## src/rtl/alu_mp_sequencer_pkg.sv

```systemverilog
// Shared definitions for the multi-precision ALU sequencer: opcodes, FSM
// state encoding and opcode classification.
package alu_mp_sequencer_pkg;

  localparam logic [2:0] OP_ADD     = 3'b000;
  localparam logic [2:0] OP_SUB     = 3'b001;
  localparam logic [2:0] OP_RSUB    = 3'b010;
  localparam logic [2:0] OP_OR      = 3'b011;
  localparam logic [2:0] OP_AND     = 3'b100;
  localparam logic [2:0] OP_NOTA_OR = 3'b101;
  localparam logic [2:0] OP_XOR     = 3'b110;
  localparam logic [2:0] OP_XNOR    = 3'b111;

  typedef enum logic [1:0] {
    ST_IDLE = 2'd0,
    ST_RUN  = 2'd1,
    ST_DONE = 2'd2
  } state_t;

  function automatic logic is_arith(input logic [2:0] op);
    return (op == OP_ADD) || (op == OP_SUB) || (op == OP_RSUB);
  endfunction

endpackage

```

## src/rtl/alu_mp_sequencer_alu.sv

```systemverilog
// Byte-wide ALU: three carry-aware arithmetic ops and five bitwise logic ops.
// Logic ops always report a carry-out of zero.
module alu_mp_sequencer_alu
  import alu_mp_sequencer_pkg::*;
(
  input  logic [2:0] oper,
  input  logic [7:0] a,
  input  logic [7:0] b,
  input  logic       c_in,
  output logic [7:0] sum,
  output logic       c_out
);

  logic [8:0] wide;

  always_comb begin
    wide = 9'd0;
    case (oper)
      OP_ADD:     wide = {1'b0, a} + {1'b0, b}  + {8'd0, c_in};
      OP_SUB:     wide = {1'b0, a} + {1'b0, ~b} + {8'd0, c_in};
      // Reverse subtract consumes an inverted carry-in.
      OP_RSUB:    wide = {1'b0, b} + {1'b0, ~a} + {8'd0, ~c_in};
      OP_OR:      wide = {1'b0, a | b};
      OP_AND:     wide = {1'b0, a & b};
      OP_NOTA_OR: wide = {1'b0, ~a | b};
      OP_XOR:     wide = {1'b0, a ^ b};
      OP_XNOR:    wide = {1'b0, ~(a ^ b)};
      default:    wide = 9'd0;
    endcase
    sum   = wide[7:0];
    c_out = wide[8];
  end

endmodule

```

## src/rtl/alu_mp_sequencer.sv

```systemverilog
// Runs an NBYTES-wide operation through one byte-wide ALU, LSB first,
// chaining the registered carry between bytes for arithmetic opcodes.
module alu_mp_sequencer
  import alu_mp_sequencer_pkg::*;
#(
  parameter int NBYTES = 4
) (
  input  logic                  clk,
  input  logic                  rst,
  input  logic                  start,
  input  logic [2:0]            oper,
  input  logic [8*NBYTES-1:0]   a,
  input  logic [8*NBYTES-1:0]   b,
  input  logic                  c_in,
  output logic                  busy,
  output logic                  done,
  output logic [8*NBYTES-1:0]   result,
  output logic                  c_out,
  output logic                  zero
);

  localparam int W     = 8 * NBYTES;
  localparam int IDX_W = $clog2(NBYTES) + 1;
  localparam logic [IDX_W-1:0] LAST_IDX = IDX_W'(NBYTES - 1);

  state_t           state;
  state_t           next_state;
  logic [IDX_W-1:0] idx;
  logic             carry;
  logic [W-1:0]     a_r;
  logic [W-1:0]     b_r;
  logic [2:0]       oper_r;
  logic             c_in_r;

  logic [7:0]       a_byte;
  logic [7:0]       b_byte;
  logic [7:0]       alu_sum;
  logic             alu_c_in;
  logic             alu_c_out;
  logic [W-1:0]     next_result;
  logic             accept;
  logic             last_byte;

  // Handshake: start is a request that is taken only while busy is low; a
  // request seen while busy is dropped, there is no queueing.
  assign accept    = (state == ST_IDLE) && start;
  assign last_byte = (state == ST_RUN) && (idx == LAST_IDX);
  assign busy      = (state != ST_IDLE);
  assign done      = (state == ST_DONE);

  always_ff @(posedge clk or posedge rst) begin
    if (rst) state <= ST_IDLE;
    else     state <= next_state;
  end

  always_comb begin
    next_state = state;
    case (state)
      ST_IDLE: if (start) next_state = ST_RUN;
      ST_RUN:  if (idx == LAST_IDX) next_state = ST_DONE;
      ST_DONE: next_state = ST_IDLE;
      default: next_state = ST_IDLE;
    endcase
  end

  always_comb begin
    a_byte = 8'd0;
    b_byte = 8'd0;
    for (int i = 0; i < NBYTES; i++) begin
      if (idx == IDX_W'(i)) begin
        a_byte = a_r[8*i +: 8];
        b_byte = b_r[8*i +: 8];
      end
    end
  end

  // Byte 0 takes the caller's carry verbatim; later bytes re-present the
  // previous carry so that the ALU's own inversion for RSUB cancels out.
  always_comb begin
    alu_c_in = 1'b0;
    if (idx == '0) begin
      alu_c_in = c_in_r;
    end else begin
      case (oper_r)
        OP_ADD, OP_SUB: alu_c_in = carry;
        OP_RSUB:        alu_c_in = ~carry;
        default:        alu_c_in = 1'b0;
      endcase
    end
  end

  alu_mp_sequencer_alu u_alu (
    .oper  (oper_r),
    .a     (a_byte),
    .b     (b_byte),
    .c_in  (alu_c_in),
    .sum   (alu_sum),
    .c_out (alu_c_out)
  );

  always_comb begin
    next_result = result;
    for (int i = 0; i < NBYTES; i++) begin
      if (idx == IDX_W'(i)) next_result[8*i +: 8] = alu_sum;
    end
  end

  always_ff @(posedge clk or posedge rst) begin
    if (rst) begin
      idx    <= '0;
      carry  <= 1'b0;
      a_r    <= '0;
      b_r    <= '0;
      oper_r <= 3'd0;
      c_in_r <= 1'b0;
      result <= '0;
      c_out  <= 1'b0;
      zero   <= 1'b0;
    end else if (accept) begin
      idx    <= '0;
      carry  <= 1'b0;
      a_r    <= a;
      b_r    <= b;
      oper_r <= oper;
      c_in_r <= c_in;
      result <= '0;
      c_out  <= 1'b0;
      zero   <= 1'b0;
    end else if (state == ST_RUN) begin
      result <= next_result;
      carry  <= alu_c_out;
      idx    <= idx + 1'b1;
      if (last_byte) begin
        c_out <= is_arith(oper_r) & alu_c_out;
        zero  <= (next_result == '0);
      end
    end
  end

endmodule
```

## config.mk

```make
export PLATFORM = asap7
export DESIGN_NAME = alu_mp_sequencer
export DESIGN_NICKNAME = d
export VERILOG_FILES = /design/src/rtl/alu_mp_sequencer_pkg.sv /design/src/rtl/alu_mp_sequencer_alu.sv /design/src/rtl/alu_mp_sequencer.sv
export SDC_FILE = /design/constraint.sdc
export NUM_CORES = 1
export LEC_CHECK = 0
export BUFFER_PORTS_ARGS = -buffer_cell BUFx2_ASAP7_75t_R
export CAP_MARGIN = 20
export CORE_MARGIN = 1
export CORE_UTILIZATION = 40
export CORNER = TC
export DETAILED_ROUTE_END_ITERATION = 8
export PLACE_DENSITY = 0.68
export SYNTH_ARGS = -nofsm -noshare
export SYNTH_HDL_FRONTEND = slang
export SYNTH_SLANG_ARGS = --single-unit
```

## constraint.sdc

```tcl
# times in ps, capacitances in fF
create_clock -name clk -period 592 [get_ports clk]
set_input_delay 29.6 -clock clk [delete_from_list [all_inputs] [get_ports clk]]
set_output_delay 29.6 -clock clk [all_outputs]
set_load 2 [all_outputs]
```

* Word level (Yosys, flattened, before mapping) *
Cells that the tools add are included.

word-level totals
  register bits after elaboration = 108
  RAM bits = 0
  latch bits = 0
  output and inout bits = 36
  bits in read-only memories = 0
  memories = 0
  bits of input ports = 71
  word-level logic and storage cells = 85

operators by class
  reduce and logical (&&, ||, !) cells = 14
  $add $sub $neg = 7
  multiply operators = 0
  order comparisons = 0
  bitwise gates (word level) = 10
  equal/unequal tests = 14
  div/mod/pow operators = 0
  shifts and indexed selects = 0
  multiplexer cells = 30

operators by type and width
  kind                                           count
  2-to-1 mux 8 bit                               12
  one-hot mux 9 bit (8 select lines)             1
  2-to-1 mux 32 bit                              2
  zero test 32 bit                               1
  adder 8 x 8 -> 9 bit                           3
  adder 9 x 1 -> 9 bit                           3
  NOT 8 bit                                      3
  bitwise OR 8 bit                               2
  == test 3 x 2 -> 1 bit, second input constant  4
  == test 3 bit, second input constant           4
  2-to-1 mux 1 bit                               9
  bitwise AND 8 bit                              1
  bitwise XOR 8 bit                              1
  == test 3 x 1 -> 1 bit, second input constant  2
  zero test 3 bit                                2
  2-to-1 mux 3 bit                               2
  nonzero test 2 bit                             3
  2-to-1 mux 2 bit                               2
  one-hot mux 2 bit (2 select lines)             1
  AND reduction 2 bit                            2
  adder 3 x 1 -> 3 bit, second input constant    1
  == test 2 x 1 -> 1 bit, second input constant  1
  == test 2 bit, second input constant           1
  logical AND 1 bit                              2
  8 further kinds                                10

* Logic depth before layout (Yosys ltp) *
Gate-level depths: netlist of run 1.

  word-level depth = 14
  gate-level depth with buffers = 22
  depth with buffers taken out = 20

* Cells and area by module *
From an unflattened synthesis of run 1, not the netlist that was laid out.

unflattened totals
  cell total of the unflattened synthesis = 752
  area, all modules = 103.256 µm²

modules (own cells, without submodules)
  module                sequential area each (µm²)  cells an instance  times used  area each (µm²)
  alu_mp_sequencer      40.941                      524                1           78.732
  alu_mp_sequencer_alu  0.000                       228                1           24.524

* Least setup slack after synthesis of run 1 *
No wires, ideal clock.

  path kind = flip-flop to flip-flop
  from = register oper_r[1]
  to = register zero
  setup slack = -53.2 ps
  stages on the path, launching flop included = 22
  data arrival time = 626.2 ps
  required time = 573.0 ps
  path buffers = 3
  clock period less this slack = 645.2 ps
  library setup time = 19.0 ps
  cell sequence = DFFASRHQNx1 BUFx2 BUFx2 AO21x1 AND3x1 INVx1 OA21x2 FAx1 INVx1 MAJx2 MAJx2 FAx1 AND3x1 INVx1 OA211x2 AO31x2 AND3x1 BUFx6f OA22x2 AND5x1 AND5x1 AO31x2

between the ends
  word-level cells in the longest chain between the ends = 12
  elaborated cells on any way between the ends = 24
  those cells by class = add/sub (3); eq/ne (7); mux (10); bitwise (1); reduce/logical (3)

RTL lines
  item                                                       line                                                source
  from (decl)                                                alu_mp_sequencer.sv:32                              logic [2:0] oper_r;
  from (signal assigned)                                     alu_mp_sequencer.sv:124                             oper_r <= oper;
  == test 3 x 1 -> 1 bit or zero test 3 bit (tied branches)  alu_mp_sequencer_alu.sv:18, alu_mp_sequencer.sv:84
  OR reduction 2 bit                                         alu_mp_sequencer.sv:84                              case (oper_r)
  one-hot mux 1 bit (2 select lines)                         alu_mp_sequencer.sv:84
  2-to-1 mux 1 bit                                           alu_mp_sequencer.sv:81                              if (idx == '0) begin
  NOT 1 bit                                                  alu_mp_sequencer_alu.sv:22                          OP_RSUB: wide = {1'b0, b} + {1'b0, ~a} + {8'd0, ~c_in};
  adder 9 x 1 -> 9 bit                                       alu_mp_sequencer_alu.sv:22
  one-hot mux 9 bit (8 select lines) *                       alu_mp_sequencer_alu.sv:18                          case (oper)
  2-to-1 mux 8 bit                                           alu_mp_sequencer.sv:104                             if (idx == IDX_W'(i)) next_result[8*i +: 8] = alu_sum;
  zero test 32 bit *                                         alu_mp_sequencer.sv:135                             zero <= (next_result == '0);
  2-to-1 mux 1 bit *                                         alu_mp_sequencer.sv:133                             if (last_byte) begin
  2-to-1 mux 1 bit *                                         alu_mp_sequencer.sv:129                             end else if (state == ST_RUN) begin
  2-to-1 mux 1 bit *                                         alu_mp_sequencer.sv:119                             end else if (accept) begin
  to (signal assigned)                                       alu_mp_sequencer.sv:135
  to (decl)                                                  alu_mp_sequencer.sv:19                              output logic zero

Mark *: on every way between the ends. The rest lies on a longest branch, timed or not. The select of a mux whose other input is x is not followed.
A chain may end at the register's enable or synchronous reset.

* Final worst setup path of run 1 *
  from = register idx[1]
  to = register zero

between the ends
  word-level cells in the longest chain between the ends = 14
  elaborated cells on any way between the ends = 39
  those cells by class = add/sub (6); eq/ne (3); mux (17); bitwise (8); reduce/logical (5)

RTL lines
  item                                     line                                                                                source
  from (decl)                              alu_mp_sequencer.sv:28                                                              logic [IDX_W-1:0] idx;
  from (signal assigned)                   alu_mp_sequencer.sv:132                                                             idx <= idx + 1'b1;
  zero test 3 bit                          alu_mp_sequencer.sv:70, alu_mp_sequencer.sv:81, alu_mp_sequencer.sv:104
  2-to-1 mux 8 bit (4 in series)           alu_mp_sequencer.sv:70                                                              if (idx == IDX_W'(i)) begin
  NOT 8 bit (on tied branches)             alu_mp_sequencer_alu.sv:22, alu_mp_sequencer_alu.sv:25, alu_mp_sequencer_alu.sv:20
  adder 8 x 8 -> 9 bit (on tied branches)  alu_mp_sequencer_alu.sv:22, alu_mp_sequencer_alu.sv:20
  adder 9 x 1 -> 9 bit (on tied branches)  alu_mp_sequencer_alu.sv:22, alu_mp_sequencer_alu.sv:20
  one-hot mux 9 bit (8 select lines)       alu_mp_sequencer_alu.sv:18
  2-to-1 mux 8 bit                         alu_mp_sequencer.sv:104
  zero test 32 bit                         alu_mp_sequencer.sv:135
  2-to-1 mux 1 bit                         alu_mp_sequencer.sv:133
  2-to-1 mux 1 bit                         alu_mp_sequencer.sv:129
  2-to-1 mux 1 bit                         alu_mp_sequencer.sv:119

Several ways; a longest one is shown, not always the timed one. The select of a mux whose other input is x is not followed.

==> flow_summary.yaml, run 1 <==
run_status:
  status: "finished, violations left"
  failed_checks: "setup timing"
final_layout:
  final_layout_size_suffix_gt1_frac: 0.4325
  ff_latch_area_um2: 40.94
  n_fill_cell: 1338
  fin_cells: 1237
  multi_input_area_um2: 56.83
  area_growth_pct: 25.21
  fin_util: 0.5124
  antenna_cells: 0
  final_nets: 1191
  final_area_um2: 132.2
yosys:
  synth-seq-cells: 108
  synth_top_area_frac: 0.3877
  synthCells: 771
  synth_area_um2: 105.6
  synth.most_common_cell: "DFFASRHQNx1"
  synth_area_leaders: "DFFASRHQNx1, OA21x2, NAND2x1"
  postSynthAreaPerCell_um2: 0.1370
  synth_ff_type: "DFFASRHQNx1"
  ys_types: 46
  ys_seq_area_frac: 0.3877
  async_reset_ff_frac: 1.000
  synthTopCellsByCount: "DFFASRHQNx1, NAND2x1, OA21x2, INVx1, OR3x1"
  yosysWarnings: 1
  yosysTopAreaCell: "DFFASRHQNx1"
clock_network:
  tritoncts: "built"
  clk_pin_slew_worst_paths_ps: 37
  htree_levels: 3
  numCtsBuffers: 9
  cts.sinks: 108
  clock_latency_ps: 72
  clock_path_buffers: 2
  cts-root-buf: "BUFx4"
global_route:
  grt_pass1_vias: 7823
  grt_usage: 0.09296
  grt_first_pass_wirelength_um: 4062
  grt_max_degree: 64
  grt.overflow.total: 0
worst_setup_path:
  cp.required_ps: 646
  end_kind: "flop"
  critPathLaunch: "idx[1]"
  crit_type: "flop to flop"
  rr_startpoint: "idx[1]"
  r2r_setup_slack_ps: -15
  arrival_ps: 662
  worstSetupStartpointType: "flop"
  worstPathMaxFanout: 5
  reg2reg_depth: 20
  timing.rr.end: "zero"
drt:
  wl_per_cell_um: 2.096
  avgViaCountPerCell: 6.977
  ant_nets: 0
  drc: 0
  num_vias: 8630
  dr.pass1.iters: 6
  drt_iter0_markers: 231
  routed_wl_um: 2593
place:
  numPortBuffers: 106
  gp_congestion: 0.5962
  place_area_um2: 121.0
  dpl.cell_count: 1095
  pre_cts_ws_ps: -10.56
  hpwl_um: 1992
floorplan:
  io_pins: 107
  die_w_um: 18.25
  num_rows: 59
  die_y_um: 18.25
  die_area_um2: 333.0
  core_um2: 258.1
  start_util: 0.4092
sta:
  layout_setup_ws_ps: -15.49
  fmax_mhz: 1646
  skew_ps: 7.066
  maxSlewViolCount: 0
  relSlewSlack: 0.3198
  fin_crit_sh: 1.026
  setup_viol: 1
  timing.final.crit_period_ps: 607.5
  tightest_slew_ps: 217.7
  rsz0062_at_grt: "yes"
  hold_viol_final: 0
worst_hold_path:
  worstHoldStart: "b[0]"
  min_path_type: "input pin to flop"
  hold-path-endpoint: "b_r[0]"
  hold_path_depth: 4
run:
  max-cap-violations: 0
-- state kept, by name, summed over array words and instances, names as in the netlist --
register  flops
carry         1
c_out         1
c_in_r        1
zero          1
a_r          32
result       32
state         2
idx           3
b_r          32
oper_r        3
-- metal layers --
layer	vias up	GRT usage	wire, µm
M1	3264	-	-
M2	4758	0.2171	973
M3	543	0.1918	1308
M4	65	0.02524	249
M5	0	0.01844	62
M6	0	0	0
M7	-	0	0
-- layout make-up --
class,count,share of cell area
clock buffers,9,0.006947
clock inverters,6,0.005293
inverters,78,0.02724
multi-input cells,533,0.4298
flip-flops and latches,108,0.3096
well taps,118,0.02602
tie cells,108,0.03573
repair buffers,277,0.1593
-- how the worst max path moves through the flow --
stage | to | cells after the start
floorplan | zero | 22
CTS | zero | 20
global placement | zero | 20
detailed placement | zero | 20
global route | zero | 18
finish | zero | 20
-- metrics by stage --
stage               setup TNS, ps  hold slack [ps]
floorplan                  -46.68            40.27
global placement           -3.745            56.69
detailed placement         -10.56            56.82
CTS                        -15.29            1.862
global route               -69.70            1.441
finish                     -15.49            6.933
-- repair_timing --
| action | CTS | global route |
|---|---|---|
| setup buffers | 3 | 1 |
| gates resized for setup | 3 | 0 |
| cloned | 1 | 0 |
| hold endpoints to repair | 113 | 1 |
| setup endpoints to repair | 1 | 4 |
| pin swaps | 13 | 1 |
| hold buffers | 121 | 1 |
-- critical path: stages (launching register included) --
cell and delay (ps):
DFFASRHQNx1 74, BUFx6f 27, OR2x6 26, OA22x2 24
AND3x1 17, NOR2x1 20, INVx2 16, FAx1 30
INVx1 16, MAJx2 29, MAJx2 31, FAx1 54
AND3x1 20, INVx1 8, OA211x2 26, AO31x2 25
AND3x4 28, OA22x2 22, AND5x1 35, AND5x1 38
AO31x2 22
-- kinds of logic (layout without fill, tap and decap cells) --
logic type | Yosys count | count (layout) | synth area share
AND/OR/NAND/NOR | 266 | 266 | 0.2333
AO/OA/AOI/OAI | 239 | 239 | 0.2609
buffers and inverters | 129 | 370 | 0.07607
flip-flops | 108 | 108 | 0.3877
adder cells (fa/ha/maj) | 16 | 16 | 0.02333
XOR/XNOR | 12 | 12 | 0.01822
other | 1 | 108 | 0.0004142
-- placed cells by master, fill, tap and decap left out, drive strengths merged --
| cell type | instances |
|---|---|
| BUF | 286 |
| DFFASRHQN | 108 |
| TIEHI | 108 |
| NAND2 | 94 |
| INV | 84 |
| OA21 | 82 |
| OR3 | 45 |
| AO21 | 44 |
| AND2 | 29 |
| OAI22 | 25 |
| AND3 | 24 |
| OR2 | 22 |
| AO32 | 21 |
| AND4 | 16 |
| OAI21 | 13 |
| NOR2 | 13 |
| OA211 | 13 |
| XNOR2 | 12 |
| AOI21 | 11 |
| MAJ | 11 |
| OR4 | 9 |
| NAND3 | 6 |
| AO22 | 6 |
| AOI211 | 5 |
| AND5 | 5 |
| FA | 5 |
| AOI22 | 4 |
| AO221 | 4 |
| OA22 | 4 |
| NOR3 | 3 |
| AO211 | 2 |
| AO31 | 2 |
| AO33 | 1 |
| OA31 | 1 |
| AO222 | 1 |
Power of run 1 is not shown: default switching activity piles up to over one toggle a cycle in this logic, so the estimate is an artifact.
==> run 2: changes to the inputs <==
Settings changed: HOLD_SLACK_MARGIN from default to 12.0, MAX_ROUTING_LAYER from default to M5, PLACE_DENSITY 0.68 to 0.65.
Clock period 592 ps to 660 ps, I/O delays scaled along.
==> run 2 against run 1 <==
Compared with the run above:
- the run now ends clean
- count of clock-buffer cells in the layout is 1 higher
- core utilization is 1.1 points higher
- flip-flop and latch count stayed put
- sequential share of layout area is 0.64 points lower
- fmax is 5.5% lower
- critical path depth is 1 lower
==> flow_summary.yaml, run 2 (synthesis gave the netlist of run 1 again) <==
worst_setup_path:
  worstSetupStartpointType: "flop"
  cp.required_ps: 731
  arrival_ps: 713
  crit_type: "flop to flop"
  worstPathMaxFanout: 6
  cpMaxStageDelayCell: "DFFASRHQNx1"
  max_stage_delay_ps: 87
  cp_cell_sequence: "BUFx3 -> NAND2x1 -> OA22x2 -> AND3x1 -> NOR2x1 -> FAx1 -> FAx1 -> BUFx3 -> NOR2x1 -> AO21x1 -> OR3x1 -> OA211x2 -> OR3x1 -> NAND3x1 -> NOR3x1 -> OA22x2 -> AND5x1 -> AND5x1 -> AO31x2"
  end_kind: "flop"
final_layout:
  layout_common_cells: "BUFx2, DFFASRHQNx1, TIEHIx1, NAND2x1, OA21x2"
  final_layout_size_suffix_gt1_frac: 0.4484
  n_fill_cell: 1346
  final_common_cell: "BUFx2"
  antenna_cells: 0
  largestRegisters: "a_r (32), b_r (32), result (32)"
  area_growth_pct: 27.83
  final_nets: 1224
  fin_cells: 1271
floorplan:
  die_y_um: 18.25
  die_w_um: 18.25
  start_util: 0.4092
  die_area_um2: 333.0
  core_um2: 258.1
  num_rows: 59
  io_pins: 107
sta:
  tightest_slew_ps: 229.8
  setup_viol: 0
  hold_viol_final: 0
  maxSlewViolCount: 0
  setup_tns_ps: 0
  skew_ps: 6.114
  fmax_mhz: 1556
  timing.final.crit_period_ps: 642.6
  fin_crit_sh: 0.9737
  layout_setup_ws_ps: 17.36
  relSlewSlack: 0.2819
place:
  pre_cts_ws_ps: 6.504
  numPortBuffers: 106
  dpl.cell_count: 1075
  gp_congestion: 0.6673
  hpwl_um: 2000
drt:
  wl_per_cell_um: 2.137
  num_vias: 8882
  drt_iter0_markers: 230
  drc: 0
  dr.pass1.iters: 4
  routed_wl_um: 2716
  ant_nets: 0
  avgViaCountPerCell: 6.988
  dr_wl_m3_um: 1405
  m2_length_um: 1047
  routed-wl-m4_um: 217
clock_network:
  clock_latency_ps: 71
  tritoncts: "built"
  numCtsBuffers: 9
  cts-root-buf: "BUFx4"
  clk_pin_slew_worst_paths_ps: 33
  clock_path_buffers: 2
  htree_levels: 3
  cts.sinks: 108
global_route:
  grt_max_degree: 67
  m2_usage: 0.2270
  grtUsagem3: 0.1971
  grt.overflow.total: 0
  grt_first_pass_wirelength_um: 4106
  busiest_layer: "M2"
  grt_use_m4: 0.01971
  grt_usage: 0.1231
  grt_pass1_vias: 7879
run:
  max-cap-violations: 0
worst_hold_path:
  min_path_type: "input pin to flop"
run_status:
  status: "finished clean"
## run 2: cell types whose count changed in the layout (fill, tap and decap cells not counted), sizes merged
cell / previous run / this run
CKINVDC: 0 / 3
INV: 84 / 81
BUF: 286 / 320
## run 2: worst max-delay path, delay by kind of cell (launching register included)
family / cells / cell delay (ps)
flops: 1 / 87
simple gates: 10 / 253
fa+ha+maj: 2 / 103
buf+inv: 2 / 58
compound gates: 5 / 139
## run 2: cell type report
cell class | count | area (µm²) | area share
flip-flops and latches | 108 | 40.94 | 0.3033
inverters | 78 | 3.616 | 0.02678
multi-input cells | 533 | 56.59 | 0.4192
clock buffers | 10 | 1.094 | 0.008100
repair buffers | 310 | 23.26 | 0.1723
tie cells | 108 | 4.724 | 0.03499
well taps | 118 | 3.441 | 0.02549
clock inverters | 6 | 1.341 | 0.009936
## run 2: path summary, 6_finish.rpt
kind / depth (start not counted) / endpoint / start / slack (ps)
setup / recovery: 19 / zero / idx[0] / 17
hold / removal: 4 / a_r[7] / a[7] / 14
setup reg to reg: 19 / zero / idx[0] / 17
hold reg to reg: 1 / result[28] / result[28] / 56
max in group asynchronous: 4 / oper_r[0] / rst / 487
min in group asynchronous: 3 / result[24] / rst / 17
## run 2: per-layer routing
layer / part of all wire / up-vias
M1: - / 3333
M2: 0.39 / 4953
M3: 0.52 / 531
M4: 0.080 / 65
M5: 0.017 / 0
M6: 0 / 0
M7: 0 / -
## run 2: timing repair
action                     4_1_cts  5_1_grt
pin swaps                        0        2
setup buffers                    2        7
hold endpoints to repair       133       16
cloned                           0        0
hold buffers                   155       16
resized for setup                0        1
setup endpoints to repair        1        1
## run 2: per-stage QoR
stage	area, µm²	util	hold slack [ps]
2_1_floorplan	110.3	-	43.67
3_3_place_gp	119.2	0.4620	57.46
3_5_place_dp	119.2	0.4620	57.73
4_1_cts	133.2	0.5162	12.03
5_1_grt	135.0	0.5231	12.05
6_report	135.0	0.5231	14.12
Power of run 2 is left out for the same reason.
==> run 3: changes to the inputs <==
Settings changed: CORE_UTILIZATION 40 to 55, PLACE_DENSITY 0.65 to 0.83.
==> run 3 against run 2 <==
Compared with the run above:
- cell count fell by 3.7%
- global-route usage rose by 4.1 points
- via count fell by 0.46%
- die area fell by 24%
- hold slack got worse by 3.2 ps
- critical path depth fell by 1
- sequential share of layout area rose by 0.69 points
- routed wire length fell by 3.7%
- first-iteration DRC count rose by 16%
==> flow_summary.yaml, run 3 (synthesis gave the netlist of run 1 again) <==
global_route:
  grt_pass1_vias: 7956
  grt_usage: 0.1639
  grt_max_degree: 76
  grt_first_pass_wirelength_um: 4008
  grt.overflow.total: 0
drt:
  ant_nets: 0
  routed-wl-m4_um: 320
  num_vias: 8841
  drt_iter0_markers: 267
  drc: 0
  m2_length_um: 830
  dr_wl_m3_um: 1400
  routed_wl_um: 2616
  wl_per_cell_um: 2.137
  avgViaCountPerCell: 7.223
  dr.pass1.iters: 4
place:
  hpwl_um: 1877
  place_area_um2: 118.4
  numPortBuffers: 106
  gp_congestion: 0.6736
sta:
  maxSlewViolCount: 0
  skew_ps: 6.179
  fin_crit_sh: 0.9742
  relSlewSlack: 0.1426
  setup_tns_ps: 0
  hold_viol_final: 0
  tightest_slew_ps: 274.4
  fmax_mhz: 1555
  fin_hold_ws_ps: 10.94
  setup_viol: 0
  timing.final.crit_period_ps: 643.0
clock_network:
  cts.sinks: 108
  clk_pin_slew_worst_paths_ps: 34
  clock_latency_ps: 70
  cts-root-buf: "BUFx4"
  tritoncts: "built"
  htree_levels: 3
  numCtsBuffers: 9
  clock_path_buffers: 2
floorplan:
  core_um2: 190.4
  start_util: 0.5548
  die_area_um2: 251.4
  io_pins: 107
  die_w_um: 15.86
  die_y_um: 15.86
  num_rows: 51
worst_setup_path:
  critPathBufInv: 4
  end_kind: "flop"
  crit_type: "flop to flop"
  path_common_cell: "AND4x1"
  worstPathMaxFanout: 11
  worstSetupStartpointType: "flop"
  critPathLaunch: "idx[1]"
  cp_cell_sequence: "BUFx3 -> INVx2 -> BUFx3 -> AND4x1 -> AO211x2 -> INVx3 -> FAx1 -> NOR2x1 -> AO21x1 -> OR3x1 -> AND4x1 -> OR3x1 -> AND4x1 -> AO21x1 -> OA211x2 -> AND5x1 -> AND5x1 -> AO31x2"
  rr_startpoint: "idx[1]"
  max_stage_delay_ps: 84
  cp.required_ps: 714
  arrival_ps: 697
  crit_family: "simple AND/OR/NAND/NOR gates"
  cpMaxStageDelayCell: "DFFASRHQNx1"
worst_hold_path:
  min_path_type: "input pin to asynchronous set/reset pin"
final_layout:
  final_layout_size_suffix_gt1_frac: 0.4340
  fin_util: 0.6933
  final_common_cell: "BUFx2"
  final_nets: 1193
  final_area_um2: 132.0
  antenna_cells: 0
  largestRegisters: "a_r (32), b_r (32), result (32)"
  layout_common_cells: "BUFx2, DFFASRHQNx1, TIEHIx1, NAND2x1, OA21x2"
  area_growth_pct: 24.98
run_status:
  status: "finished clean"
run:
  max-cap-violations: 0
## run 3: metal layers
metal	part of all wire	GRT usage
M7	0	-
M6	0	-
M5	0.024	0.02346
M4	0.12	0.02640
M3	0.54	0.2782
M2	0.32	0.2804
## run 3: final cells by class
type	count	area, µm²
fillers	911	58.38
clock inverters	6	1.050
tie cells	108	4.724
well taps	102	2.974
clock buffers	10	0.9914
repair buffers	279	20.97
flip-flops and latches	108	40.94
multi-input cells	533	56.72
inverters	78	3.616
## run 3: worst paths after layout
kind | endpoint | slack, ps | cells after the start
worst min register to register | result[5] | 56 | 1
worst max register to register | zero | 17 | 18
min in group clk | b_r[16] | 16 | 4
max in group asynchronous | c_out | 517 | 4
worst min-delay path | a_r[18] | 11 | 3
worst max-delay path | zero | 17 | 18
## run 3: what timing repair did
action	in CTS	in global routing
hold endpoints to repair	81	19
endpoints found under the setup margin	0	1
gates resized for setup	0	5
hold buffers	123	19
setup buffers	0	11
## run 3: per-stage QoR
step,worst slack [ps],std cells
finish,17.05,1224
global route,-0.9066,1224
CTS,5.888,1194
detailed placement,12.92,1055
global placement,23.57,1055
floorplan,14.77,878
## run 3: worst register-to-register path, delay by kind of cell (launching register included)
kind                     cells  stage delay, ps
flip-flops                   1              84
adder cells (fa/ha/maj)      1              69
AO/OA/AOI/OAI                5             118
buffers and inverters        4             103
AND/OR/NAND/NOR              8             255
Power of run 3 is left out for the same reason.
